`config.mk`:
```
export PLATFORM = asap7
export DESIGN_NAME = pipelined_add_sub
export DESIGN_NICKNAME = d
export VERILOG_FILES = /design/src/rtl/pipelined_add_sub.sv
export SDC_FILE = /design/constraint.sdc
export NUM_CORES = 1
export LEC_CHECK = 0
export ABC_AREA = 1
export BUFFER_PORTS_ARGS = -buffer_cell BUFx4_ASAP7_75t_R
export CORE_MARGIN = 1.2
export CORE_UTILIZATION = 50
export CORNER = TC
export DETAILED_ROUTE_END_ITERATION = 8
export MAX_ROUTING_LAYER = M5
export PLACE_DENSITY = 0.72
export SETUP_SLACK_MARGIN = 5.0
export SLEW_MARGIN = 30
export SYNTH_ARGS = -nofsm -noshare
export SYNTH_HDL_FRONTEND = slang
export SYNTH_SLANG_ARGS = --single-unit
export TNS_END_PERCENT = 100
```
`constraint.sdc`:
```
# times in ps, capacitances in fF
create_clock -name clk -period 1570 [get_ports clk]
set_input_delay 235.5 -clock clk [delete_from_list [all_inputs] [get_ports clk]]
set_output_delay 235.5 -clock clk [all_outputs]
set_load 2 [all_outputs]
```
`src/rtl/pipelined_add_sub.sv`:
```
// Pipelined WIDTH-bit adder/subtractor: one CW-bit ripple slice per stage, with the
// higher operand chunks skewed forward and a single global advance enable for backpressure.
module pipelined_add_sub #(
    parameter int WIDTH  = 32,
    parameter int STAGES = 4
) (
    input  logic             clk,
    input  logic             rst,
    input  logic             in_valid,
    output logic             in_ready,
    input  logic [WIDTH-1:0] A,
    input  logic [WIDTH-1:0] B,
    input  logic             Cin,
    input  logic             sub,
    output logic             out_valid,
    input  logic             out_ready,
    output logic [WIDTH-1:0] S,
    output logic             Cout,
    output logic             V,
    output logic             Z
);

    localparam int SG = (STAGES < 1) ? 1 : STAGES;
    localparam int CW = WIDTH / SG;

    if (STAGES < 1 || (WIDTH % SG) != 0) begin : g_param_check
        $error("pipelined_add_sub: STAGES must be >= 1 and divide WIDTH");
    end

    logic             adv;
    logic [WIDTH-1:0] bx;
    logic             c0;

    logic [SG-1:0]    vld, v_nxt;
    logic [SG-1:0]    c_r, c_nxt;
    logic [WIDTH-1:0] a_r   [SG];
    logic [WIDTH-1:0] b_r   [SG];
    logic [WIDTH-1:0] s_r   [SG];
    logic [WIDTH-1:0] a_nxt [SG];
    logic [WIDTH-1:0] b_nxt [SG];
    logic [WIDTH-1:0] s_nxt [SG];

    logic [WIDTH-1:0] a_in, b_in, s_in;
    logic             c_in, vi_in;
    logic [CW:0]      csum;
    logic             msb_cin, v_flag_nxt;
    logic             v_r, loaded;

    assign bx       = sub ? ~B : B;
    assign c0       = sub ? ~Cin : Cin;
    assign adv      = !vld[SG-1] || out_ready;
    assign in_ready = adv;

    always_comb begin
        a_in  = '0;
        b_in  = '0;
        s_in  = '0;
        c_in  = 1'b0;
        vi_in = 1'b0;
        csum  = '0;
        for (int unsigned k = 0; k < SG; k++) begin
            if (k == 0) begin
                a_in  = A;
                b_in  = bx;
                s_in  = '0;
                c_in  = c0;
                vi_in = in_valid;
            end else begin
                a_in  = a_r[k-1];
                b_in  = b_r[k-1];
                s_in  = s_r[k-1];
                c_in  = c_r[k-1];
                vi_in = vld[k-1];
            end
            csum = {1'b0, a_in[k*CW +: CW]} + {1'b0, b_in[k*CW +: CW]} + {{CW{1'b0}}, c_in};
            s_in[k*CW +: CW] = csum[CW-1:0];
            a_nxt[k] = a_in;
            b_nxt[k] = b_in;
            s_nxt[k] = s_in;
            c_nxt[k] = csum[CW];
            v_nxt[k] = vi_in;
        end
        // Carry into the MSB recovered from the MSB sum bit and its operand bits.
        msb_cin    = a_nxt[SG-1][WIDTH-1] ^ b_nxt[SG-1][WIDTH-1] ^ s_nxt[SG-1][WIDTH-1];
        v_flag_nxt = msb_cin ^ c_nxt[SG-1];
    end

    always_ff @(posedge clk or posedge rst) begin
        if (rst) begin
            vld    <= '0;
            c_r    <= '0;
            v_r    <= 1'b0;
            loaded <= 1'b0;
            for (int unsigned k = 0; k < SG; k++) begin
                a_r[k] <= '0;
                b_r[k] <= '0;
                s_r[k] <= '0;
            end
        end else if (adv) begin
            vld <= v_nxt;
            // Data registers only load under a valid token, so bubbles leave flags untouched.
            for (int unsigned k = 0; k < SG; k++) begin
                if (v_nxt[k]) begin
                    a_r[k] <= a_nxt[k];
                    b_r[k] <= b_nxt[k];
                    s_r[k] <= s_nxt[k];
                    c_r[k] <= c_nxt[k];
                end
            end
            if (v_nxt[SG-1]) begin
                v_r    <= v_flag_nxt;
                loaded <= 1'b1;
            end
        end
    end

    assign out_valid = vld[SG-1];
    assign S         = s_r[SG-1];
    assign Cout      = c_r[SG-1];
    assign V         = v_r;
    assign Z         = loaded && (s_r[SG-1] == '0);

endmodule

```
==> results by group, run 1 <==
Run status
  – Result of the run: finished clean

Min path
  – Worst hold path depth: 1
  – Hold path startpoint: b_nxt[63]
  – Capture endpoint of the worst hold path: b_in[31]
  – Worst min-delay path category: reg2reg

Timing
  – Slew HR: 33.5%
  – Setup total negative slack: 0 ps
  – Setup repair after global routing missed its margin: false
  – Max-slew violation count: 0
  – Fmax: 1620 MHz
  – Setup skew after layout: 6.33 ps
  – Count of final hold-check violations: 0
  – Worst path setup slack after routing: 953 ps
  – Final critical path time including I/O delays and setup: 617 ps
  – Transition time at the pin with the least slew margin: 213 ps
  – Final worst-path cycle share: 39.3%
  – # setup viols final: 0

GRT
  – Vias in the first global route: 7,716
  – Global-route wire length before repair: 3.87 mm
  – GRT overflow: 0
  – Maximum number of pins on one net before global-route repair: 111
  – Total routing resource utilization after global routing: 10.5%

Synthesis
  – Warning count from the yosys run: 1
  – Most common cell in the netlist: DFFASRHQNx1
  – Mean instance size in the synthesized netlist: 0.150 um^2
  – Synth top cells by count: DFFASRHQNx1 (186), AO21x1 (166), NOR2x1 (148), INVx1 (106), OAI21x1 (72)
  – Post-synth top flop: DFFASRHQNx1
  – Post-synthesis register bit count: 186
  – Async S/R FF share, synth: 100%
  – Share of the synthesized area in the top cell type: 49.9%
  – Register area share after synthesis: 49.9%
  – Number of unique standard cell types used by synthesis: 33
  – Count of mapped cells out of synthesis: 941
  – Cell area after technology mapping: 141 um^2
  – Cells taking the most area after synthesis: DFFASRHQNx1 (50%), AO21x1 (10%), NOR2x1 (9.2%), OAI21x1 (5.9%), XOR2x2 (5.7%)
  – Leading area contributor after synthesis: DFFASRHQNx1

Final layout
  – Non-filler cells in the finished layout: 1,351
  – Number of fill cells: 1,425
  – Inserted Diodes: 0
  – Final design utilization: 61.1%
  – Area overhead of the layout relative to synthesis: 19.3%
  – Design Area, Final: 169 um^2
  – Share of post-route cells with drive strength above 1: 20.2%
  – Nets: 1,296

Die
  – Die ar.: 369 um^2
  – Overall die width: 19.2 um
  – Cell Rows: 61
  – Area of the core region: 276 um^2
  – Total I/O pin count: 107
  – Die boundary height: 19.2 um
  – Starting density of the core: 51.3%

Setup path
  – Capturing element type of the critical path: output pin
  – Endpoint of the worst-slack reg-to-reg timing path: s_in[18]
  – Highest fanout seen on the critical path: 26
  – Critical Path AT: 381 ps
  – Worst Path Class, Setup: in2out
  – Launch instance of the worst register-to-register path: vld[3]
  – Critical Path Source Type: input port
  – Data required time at the worst endpoint: 1335 ps
  – Register-to-Register Path Depth: 5
  – R2R setup slack: 1152 ps

Clock network
  – CTS buffer count: 17
  – Clk sink count: 186
  – Max Buffers Root-to-Sink: 2
  – CTS HTree Levels: 4
  – Clock tree from TritonCTS: done
  – Count of hold buffers inserted by post-cts repair: 0
  – Number of setup buffers added after CTS: 0
  – Master cell of the clock root buffer: BUFx4
  – Clock Pin Slew Worst Setup and Hold Paths: 18 ps
  – Post-CTS sizing: 0
  – Worst-Skew Late Latency: 87 ps

Detailed routing
  – Antenna Violating Nets Remaining: 0
  – Total wire length: 2.34 mm
  – Pre-antenna DRT Iters: 4
  – DRC Markers: 0
  – Average wire per cell in the routed design: 1.73 um
  – Iteration-0 DRC count of the detailed router: 210
  – Overall via count from detail_route: 8,564
  – Via-to-Cell Ratio: 6.34

Power and ir drop
  – Worst voltage drop across the vdd grid: 1330 uV
  – Static leakage: 105 nW
  – Power per Cell Area: 3970 nW/um^2

Placed design
  – Placed Instance Area: 162 um^2
  – RD Place Congestion: 0.578
  – Pre-CTS setup slack: 951 ps
  – Placed cell count: 1,319
  – Post-DP HPWL: 1.79 mm
  – Number of port buffers: 106

Flow run
  – Number of max-capacitance violations reported: 0
placed cells by master, fill, tap and decap left out, types with 6 or more instances in the layout:
| cell type | synthesis | final |
|---|---|---|
| BUFx10 | 0 | 16 |
| XOR2x2 | 50 | 50 |
| NAND2x1 | 46 | 46 |
| OA21x2 | 10 | 10 |
| TIEHIx1 | 1 | 186 |
| FAx1 | 9 | 9 |
| AND2x2 | 13 | 13 |
| AND3x1 | 6 | 6 |
| AO21x1 | 166 | 166 |
| OR3x1 | 19 | 19 |
| AND4x1 | 8 | 8 |
| INVx1 | 106 | 102 |
| OAI21x1 | 72 | 72 |
| NOR2x1 | 148 | 148 |
| XNOR2x2 | 12 | 12 |
| DFFASRHQNx1 | 186 | 186 |
| BUFx4 | 0 | 107 |
| AOI21x1 | 14 | 14 |
worst max path at each step:
stage,start,depth (start not counted),slack (ps),to
detailed placement,out_ready,4,951,in_ready
finish,out_ready,4,953,in_ready
global route,out_ready,4,944,in_ready
CTS,out_ready,4,951,in_ready
floorplan,rst,1,826,S[0]
global placement,out_ready,6,931,b_in[24]
worst max-delay path, cell delays in order:
cell and delay (ps):
BUFx4 24, NOR2x2 48, INVx1 30, BUFx4 37
routing by layer:
metal / GRT usage, % / wire length [um]
M6: - / 0
M7: - / 0
M4: 2.11 / 204
M5: 2.15 / 58
M2: 21.7 / 1020
M3: 14.2 / 1060
through the flow:
stage          hold WS [ps]  total power, mW
4_1_cts                52.8            0.671
2_1_floorplan          54.7            0.517
3_3_place_gp           57.0            0.562
5_1_grt                54.0            0.696
3_5_place_dp           57.9            0.566
6_report               53.2            0.668
registers in the layout (all words and copies together), names as in the netlist:
register,cells
b_nxt,40
vld,4
a_in,8
s_in,24
s_nxt,24
loaded,1
c_r,4
V,1
b_in,8
S,32
a_nxt,40
layout make-up:
type	count	area (um^2)	share of cell area (%)
clock buffer	18	3.44	2.04
clock inverter	13	2.20	1.31
inverter	107	4.78	2.84
multi-input combinational	602	62.7	37.2
sequential	186	70.5	41.8
tap	122	3.56	2.11
tie	186	8.14	4.83
timing repair buffer	117	13.2	7.86
power breakdown:
part	total, mW	internal (mW)	switching, mW
Sequential	0.262	0.211	0.0503
Clock	0.106	0.0504	0.0560
Combinational	0.300	0.145	0.155
Total	0.668	0.407	0.261
logic make-up (layout without fill, tap and decap cells):
kind of cell,count (synthesis),in the layout,share of synthesized area (%)
and+or+nand+nor,250,250,15.9
xor gates and xnor gates,67,67,7.66
other,1,186,0.0310
AOI/OAI and AO/OA,275,275,19.4
DFF,186,186,49.9
adders and majority gates,10,10,1.39
buffers and inverters,152,255,5.73
(Power assumes the default switching activity.)
==> run 2, diff against run 1 <==
--- a/config.mk
+++ b/config.mk
@@ -5,14 +5,14 @@
 export SDC_FILE = /design/constraint.sdc
 export NUM_CORES = 1
 export LEC_CHECK = 0
-export ABC_AREA = 1
+export ABC_AREA = 0
 export BUFFER_PORTS_ARGS = -buffer_cell BUFx4_ASAP7_75t_R
 export CORE_MARGIN = 1.2
 export CORE_UTILIZATION = 50
 export CORNER = TC
 export DETAILED_ROUTE_END_ITERATION = 8
 export MAX_ROUTING_LAYER = M5
-export PLACE_DENSITY = 0.72
+export PLACE_DENSITY = 0.75
 export SETUP_SLACK_MARGIN = 5.0
 export SLEW_MARGIN = 30
 export SYNTH_ARGS = -nofsm -noshare
==> constraint.sdc (replaced) <==
# times in ps, capacitances in fF
create_clock -name clk -period 526 [get_ports clk]
set_input_delay 78.9 -clock clk [delete_from_list [all_inputs] [get_ports clk]]
set_output_delay 78.9 -clock clk [all_outputs]
set_load 2 [all_outputs]
==> run 2 against run 1 <==
Against the previous run: largest power group is now registers; count of clock-buffer cells in the layout is the same; first-iteration DRC count is 8.1% higher; wire length decreased by 4.1%; highest routed layer unchanged; critical path depth up 2.
==> results by group, run 2 <==
Run status
  – Result of the run: finished clean

Timing
  – Fmax: 2300 MHz
  – Transition time at the pin with the least slew margin: 190 ps
  – Setup total negative slack: 0 ps
  – Setup skew after layout: 7.04 ps
  – Count of final hold-check violations: 0
  – Max-slew violation count: 0
  – # setup viols final: 0
  – Slew HR: 40.7%
  – Final critical path time including I/O delays and setup: 435 ps
  – Final worst-path cycle share: 82.6%
  – Setup repair after global routing missed its margin: false

Clock network
  – Worst-Skew Late Latency: 87 ps
  – CTS buffer count: 17
  – Post-CTS sizing: 0
  – Master cell of the clock root buffer: BUFx4
  – Max Buffers Root-to-Sink: 2
  – Clock Pin Slew Worst Setup and Hold Paths: 19 ps
  – Count of hold buffers inserted by post-cts repair: 0
  – CTS HTree Levels: 4
  – Number of setup buffers added after CTS: 0
  – Clock tree from TritonCTS: done
  – Clk sink count: 186

Die
  – Die ar.: 369 um^2
  – Overall die width: 19.2 um
  – Cell Rows: 61
  – Area of the core region: 276 um^2
  – Starting density of the core: 51.3%
  – Total I/O pin count: 107
  – Die boundary height: 19.2 um

Setup path
  – Highest fanout seen on the critical path: 2
  – Critical path launch point: S[14]
  – Critical Path AT: 356 ps
  – Critical Path Source Type: register
  – Worst Path Class, Setup: reg2out
  – Capturing element type of the critical path: output pin
  – Data required time at the worst endpoint: 447 ps
  – Launch instance of the worst register-to-register path: a_nxt[72]

Detailed routing
  – Total wire length: 2.25 mm
  – Iteration-0 DRC count of the detailed router: 227
  – Wire length on M4: 150 um
  – Via-to-Cell Ratio: 6.41
  – Average wire per cell in the routed design: 1.74 um
  – Sum of routed wire segments on M2: 990 um
  – DRC Markers: 0
  – Antenna Violating Nets Remaining: 0
  – M3 wirelength from detailed routing: 1.05 mm
  – Overall via count from detail_route: 8,294
  – Pre-antenna DRT Iters: 3

Final layout
  – Share of post-route cells with drive strength above 1: 40.6%
  – Nets: 1,238
  – Inserted Diodes: 0
  – Area overhead of the layout relative to synthesis: 18.8%
  – Highest-count cells in the layout ignoring fill and taps: DFFASRHQNx1 (186), TIEHIx1 (186), NAND2x1 (112)
  – Design Area, Final: 168 um^2
  – Number of fill cells: 1,403

Power and ir drop
  – Worst voltage drop across the vdd grid: 3430 uV
  – Static leakage: 117 nW
  – Pwr Total: 1.99 mW
  – Power per Cell Area: 11,900 nW/um^2

Synthesis
  – Synthesized-area fraction occupied by ao, oa, aoi and oai cells: 17.5%
  – Combinational family with the most area after synthesis: compound AO/OA/AOI/OAI gates
  – Count of mapped cells out of synthesis: 881
  – Async S/R FF share, synth: 100%
  – Leading area contributor after synthesis: DFFASRHQNx1
  – Number of unique standard cell types used by synthesis: 36
  – Adder-cell share of the synthesized area: 3.90%
  – Post-synthesis register bit count: 186
  – Most common cell in the netlist: DFFASRHQNx1
  – Share of the synthesized area in the top cell type: 49.9%
  – Mean instance size in the synthesized netlist: 0.160 um^2
  – Cell area after technology mapping: 141 um^2
  – Area share of xor/xnor cells in the synthesized design: 9.33%
  – Post-synth top flop: DFFASRHQNx1
  – Simple logic cell fraction of the synthesized area: 14.9%
  – Cells taking the most area after synthesis: DFFASRHQNx1 (50%), OA21x2 (8.0%), NAND2x1 (6.9%), AOI21x1 (6.0%), AND2x2 (4.9%)
  – Register area share after synthesis: 49.9%
  – Warning count from the yosys run: 1
  – Synth top cells by count: DFFASRHQNx1 (186), NAND2x1 (112), OA21x2 (111), AND2x2 (79), AOI21x1 (73)

Flow run
  – Number of max-capacitance violations reported: 0

GRT
  – GRT overflow: 0
  – Vias in the first global route: 7,556
  – Maximum number of pins on one net before global-route repair: 102
  – Total routing resource utilization after global routing: 10.1%
  – Global-route wire length before repair: 3.76 mm

Placed design
  – Placed Instance Area: 162 um^2
  – RD Place Congestion: 0.561
  – Number of port buffers: 106
  – Post-DP HPWL: 1.69 mm

Min path
  – Worst min-delay path category: in2async
[run 2: cells by family (layout without fill, tap and decap cells)]
logic type               Yosys count  count (layout)
buffers and inverters            113             219
XOR/XNOR                          82              82
other                              1             186
adder cells (fa/ha/maj)           37              37
flip-flops                       186             186
AND/OR/NAND/NOR                  237             237
AO/OA/AOI/OAI                    225             225
[run 2: path summary, 6_finish.rpt]
| path | depth (start not counted) | end | slack (ps) |
|---|---|---|---|
| max in group asynchronous | 5 | a_nxt[95] | 380 |
| setup reg to reg | 12 | c_r[1] | 123 |
| hold / removal | 3 | S[13] | 19 |
| setup / recovery | 6 | Z | 91 |
| hold reg to reg | 1 | loaded | 57 |
| min in group clk | 2 | a_nxt[79] | 19 |
[run 2: per-stage QoR]
stage | std cells | hold WS (ps) | utilization (%) | worst slack [ps]
2_1_floorplan | 1066 | 53.9 | - | 34.1
3_3_place_gp | 1259 | 55.9 | 58.6 | 88.6
3_5_place_dp | 1259 | 57.3 | 58.6 | 84.0
4_1_cts | 1291 | 19.3 | 60.6 | 81.4
5_1_grt | 1294 | 13.3 | 60.9 | 75.4
6_report | 1294 | 19.1 | 60.9 | 91.4
[run 2: metal layers]
layer / GRT usage [%] / share of wire [%] / up-vias
M1: - / - / 3206
M2: 20.6 / 44 / 4708
M3: 13.9 / 47 / 326
M4: 1.85 / 6.7 / 54
M5: 2.11 / 2.7 / 0
M6: - / 0 / 0
M7: - / 0 / -
[run 2: final cells by class]
| cell class | count | area (um^2) | area share (%) |
|---|---|---|---|
| Sequential cell | 186 | 70.5 | 42.0 |
| Clock buffer | 18 | 3.54 | 2.11 |
| Timing Repair Buffer | 118 | 12.6 | 7.48 |
| Tie cell | 186 | 8.14 | 4.85 |
| Multi-Input combinational cell | 581 | 64.5 | 38.4 |
| Inverter | 69 | 3.09 | 1.84 |
| Tap cell | 122 | 3.56 | 2.12 |
| Clock inverter | 14 | 2.03 | 1.21 |
[run 2: power by group]
group / switching, mW / total (mW) / internal [mW] / leakage (nW)
registers: 0.157 / 0.831 / 0.675 / 35.5
clock network: 0.172 / 0.329 / 0.158 / 7.34
logic: 0.363 / 0.830 / 0.466 / 73.9
[run 2: worst max-delay path, cell delays in order, from the launching register on]
cell	delay [ps]
DFFASRHQNx1	65
AND4x1	34
AND5x1	42
AND4x1	33
AND4x1	37
AND4x1	32
BUFx4	26
==> run 3, diff against run 2 <==
--- a/config.mk
+++ b/config.mk
@@ -12,7 +12,7 @@
 export CORNER = TC
 export DETAILED_ROUTE_END_ITERATION = 8
 export MAX_ROUTING_LAYER = M5
-export PLACE_DENSITY = 0.75
+export PLACE_DENSITY = 0.72
 export SETUP_SLACK_MARGIN = 5.0
 export SLEW_MARGIN = 30
 export SYNTH_ARGS = -nofsm -noshare
==> constraint.sdc (replaced) <==
# times in ps, capacitances in fF
create_clock -name clk -period 450 [get_ports clk]
set_input_delay 67.5 -clock clk [delete_from_list [all_inputs] [get_ports clk]]
set_output_delay 67.5 -clock clk [all_outputs]
set_load 2 [all_outputs]
==> run 3 against run 2 <==
Against the previous run: combinational power grew 18%; non-clock buffer count grew 1; final cell count is essentially flat; setup slack lost 61 ps; count of clock-buffer cells in the layout grew 3; power grew 17%; sequential share of layout area grew 0.077 points; critical path depth is the same; critical endpoint unchanged.
==> results by group, run 3 (synthesis gave the netlist of run 2 again) <==
Die
  – Area of the core region: 276 um^2
  – Die boundary height: 19.2 um
  – Die ar.: 369 um^2
  – Total I/O pin count: 107
  – Cell Rows: 61
  – Overall die width: 19.2 um
  – Starting density of the core: 51.3%

Timing
  – Setup total negative slack: 0 ps
  – Setup repair after global routing missed its margin: false
  – Count of final hold-check violations: 0
  – Worst path setup slack after routing: 30.5 ps
  – Worst hold margin: 1.09 ps
  – Final worst-path cycle share: 93.2%
  – Setup skew after layout: 6.59 ps
  – Slew HR: 37.0%
  – Fmax: 2380 MHz
  – Max-slew violation count: 0
  – # setup viols final: 0
  – Transition time at the pin with the least slew margin: 202 ps
  – Final critical path time including I/O delays and setup: 420 ps

Power and ir drop
  – Share of total power in combinational logic: 42.0%
  – Power per Cell Area: 13,900 nW/um^2
  – Switching power of the nets: 796 uW
  – Switching fraction of total power: 34.2%
  – Static leakage: 116 nW
  – Pwr Total: 2.33 mW
  – Portion of total power attributed to the clock network: 16.1%
  – Worst voltage drop across the vdd grid: 3780 uV
  – Internal power: 1.53 mW
  – Share of total power in sequential cells: 41.9%

Detailed routing
  – Total wire length: 2.26 mm
  – Antenna Violating Nets Remaining: 0
  – Pre-antenna DRT Iters: 4
  – Average wire per cell in the routed design: 1.74 um
  – Overall via count from detail_route: 8,298
  – Iteration-0 DRC count of the detailed router: 236
  – Via-to-Cell Ratio: 6.41
  – DRC Markers: 0

Clock network
  – CTS HTree Levels: 4
  – Post-CTS sizing: 0
  – Clock tree from TritonCTS: done
  – Master cell of the clock root buffer: BUFx4
  – Worst-Skew Late Latency: 86 ps
  – Clk sink count: 186
  – Number of setup buffers added after CTS: 0
  – Count of hold buffers inserted by post-cts repair: 0
  – Clock Pin Slew Worst Setup and Hold Paths: 18 ps
  – Max Buffers Root-to-Sink: 2
  – CTS buffer count: 17

Final layout
  – Highest-count cells in the layout ignoring fill and taps: DFFASRHQNx1 (186), TIEHIx1 (186), NAND2x1 (112)
  – Share of post-route cells with drive strength above 1: 40.7%
  – Number of fill cells: 1,432
  – Area overhead of the layout relative to synthesis: 18.6%
  – Inserted Diodes: 0
  – Non-filler cells in the finished layout: 1,295
  – Nets: 1,239

Setup path
  – Highest fanout seen on the critical path: 2
  – Data required time at the worst endpoint: 383 ps
  – R2R setup slack: 52 ps
  – Critical Path Source Type: register
  – Critical Path AT: 352 ps
  – Capturing element type of the critical path: output pin
  – Worst Path Class, Setup: reg2out

Placed design
  – RD Place Congestion: 0.584
  – Pre-CTS setup slack: 17.6 ps
  – Post-DP HPWL: 1.71 mm
  – Placed cell count: 1,263
  – Number of port buffers: 106

Run status
  – Result of the run: finished clean

GRT
  – Global-route wire length before repair: 3.78 mm
  – GRT overflow: 0
  – Maximum number of pins on one net before global-route repair: 85
  – Total routing resource utilization after global routing: 10.2%
  – Vias in the first global route: 7,578

Flow run
  – Number of max-capacitance violations reported: 0

Min path
  – Worst min-delay path category: in2async
==> run 3: changes by cell type in the layout (fill, tap and decap cells not counted), sizes merged <==
cell	previous run	this run
INV	81	78
BUF	136	140
==> run 3: final timing paths <==
path,cells after the start,end,start
max in group asynchronous,3,a_nxt[93],rst
worst max register to register,12,c_r[1],c_r[0]
worst min register to register,1,loaded,loaded
worst min-delay path,2,S[17],rst
worst max-delay path,6,Z,S[14]
min in group clk,2,a_nxt[92],A[28]
==> run 3: critical path, cell delays in order (launching register included) <==
cell,delay [ps]
DFFASRHQNx1,63
AND4x1,33
AND5x1,41
AND4x1,34
AND4x1,38
AND4x1,32
BUFx4,26
==> run 3: power groups by stage <==
stage / combinational, mW / clock, mW / sequential (mW)
detailed placement: 0.985 / 0 / 0.988
finish: 0.978 / 0.374 / 0.973
global placement: 0.975 / 0 / 0.984
global route: 1.03 / 0.392 / 0.990
CTS: 0.987 / 0.378 / 0.975
floorplan: 0.842 / 0 / 0.958
==> run 3: metal layers <==
metal	share of wire [%]	vias to the layer above	track usage, %	routed length [um]
M5	2.6	0	1.97	59
M7	0	-	-	0
M3	46	380	13.8	1030
M1	-	3209	-	-
M2	44	4642	21.1	1000
M4	7.5	67	1.81	169
M6	0	0	-	0
==> run 3: area by class of cell <==
class / count / area, um^2 / area share (%)
well taps: 122 / 3.56 / 2.12
flip-flops and latches: 186 / 70.5 / 42.1
clock buffers: 21 / 3.86 / 2.31
repair buffers: 119 / 12.5 / 7.45
clock inverters: 11 / 1.47 / 0.879
inverters: 69 / 3.09 / 1.84
multi-input cells: 581 / 64.5 / 38.5
tie cells: 186 / 8.14 / 4.85
==> run 3: through the flow <==
| step | utilization, % | area, um^2 |
|---|---|---|
| 4_1_cts | 60.8 | 168 |
| 6_report | 60.8 | 168 |
| 5_1_grt | 60.8 | 168 |
| 3_3_place_gp | 58.9 | 162 |
| 3_5_place_dp | 58.9 | 162 |
| 2_1_floorplan | - | 150 |
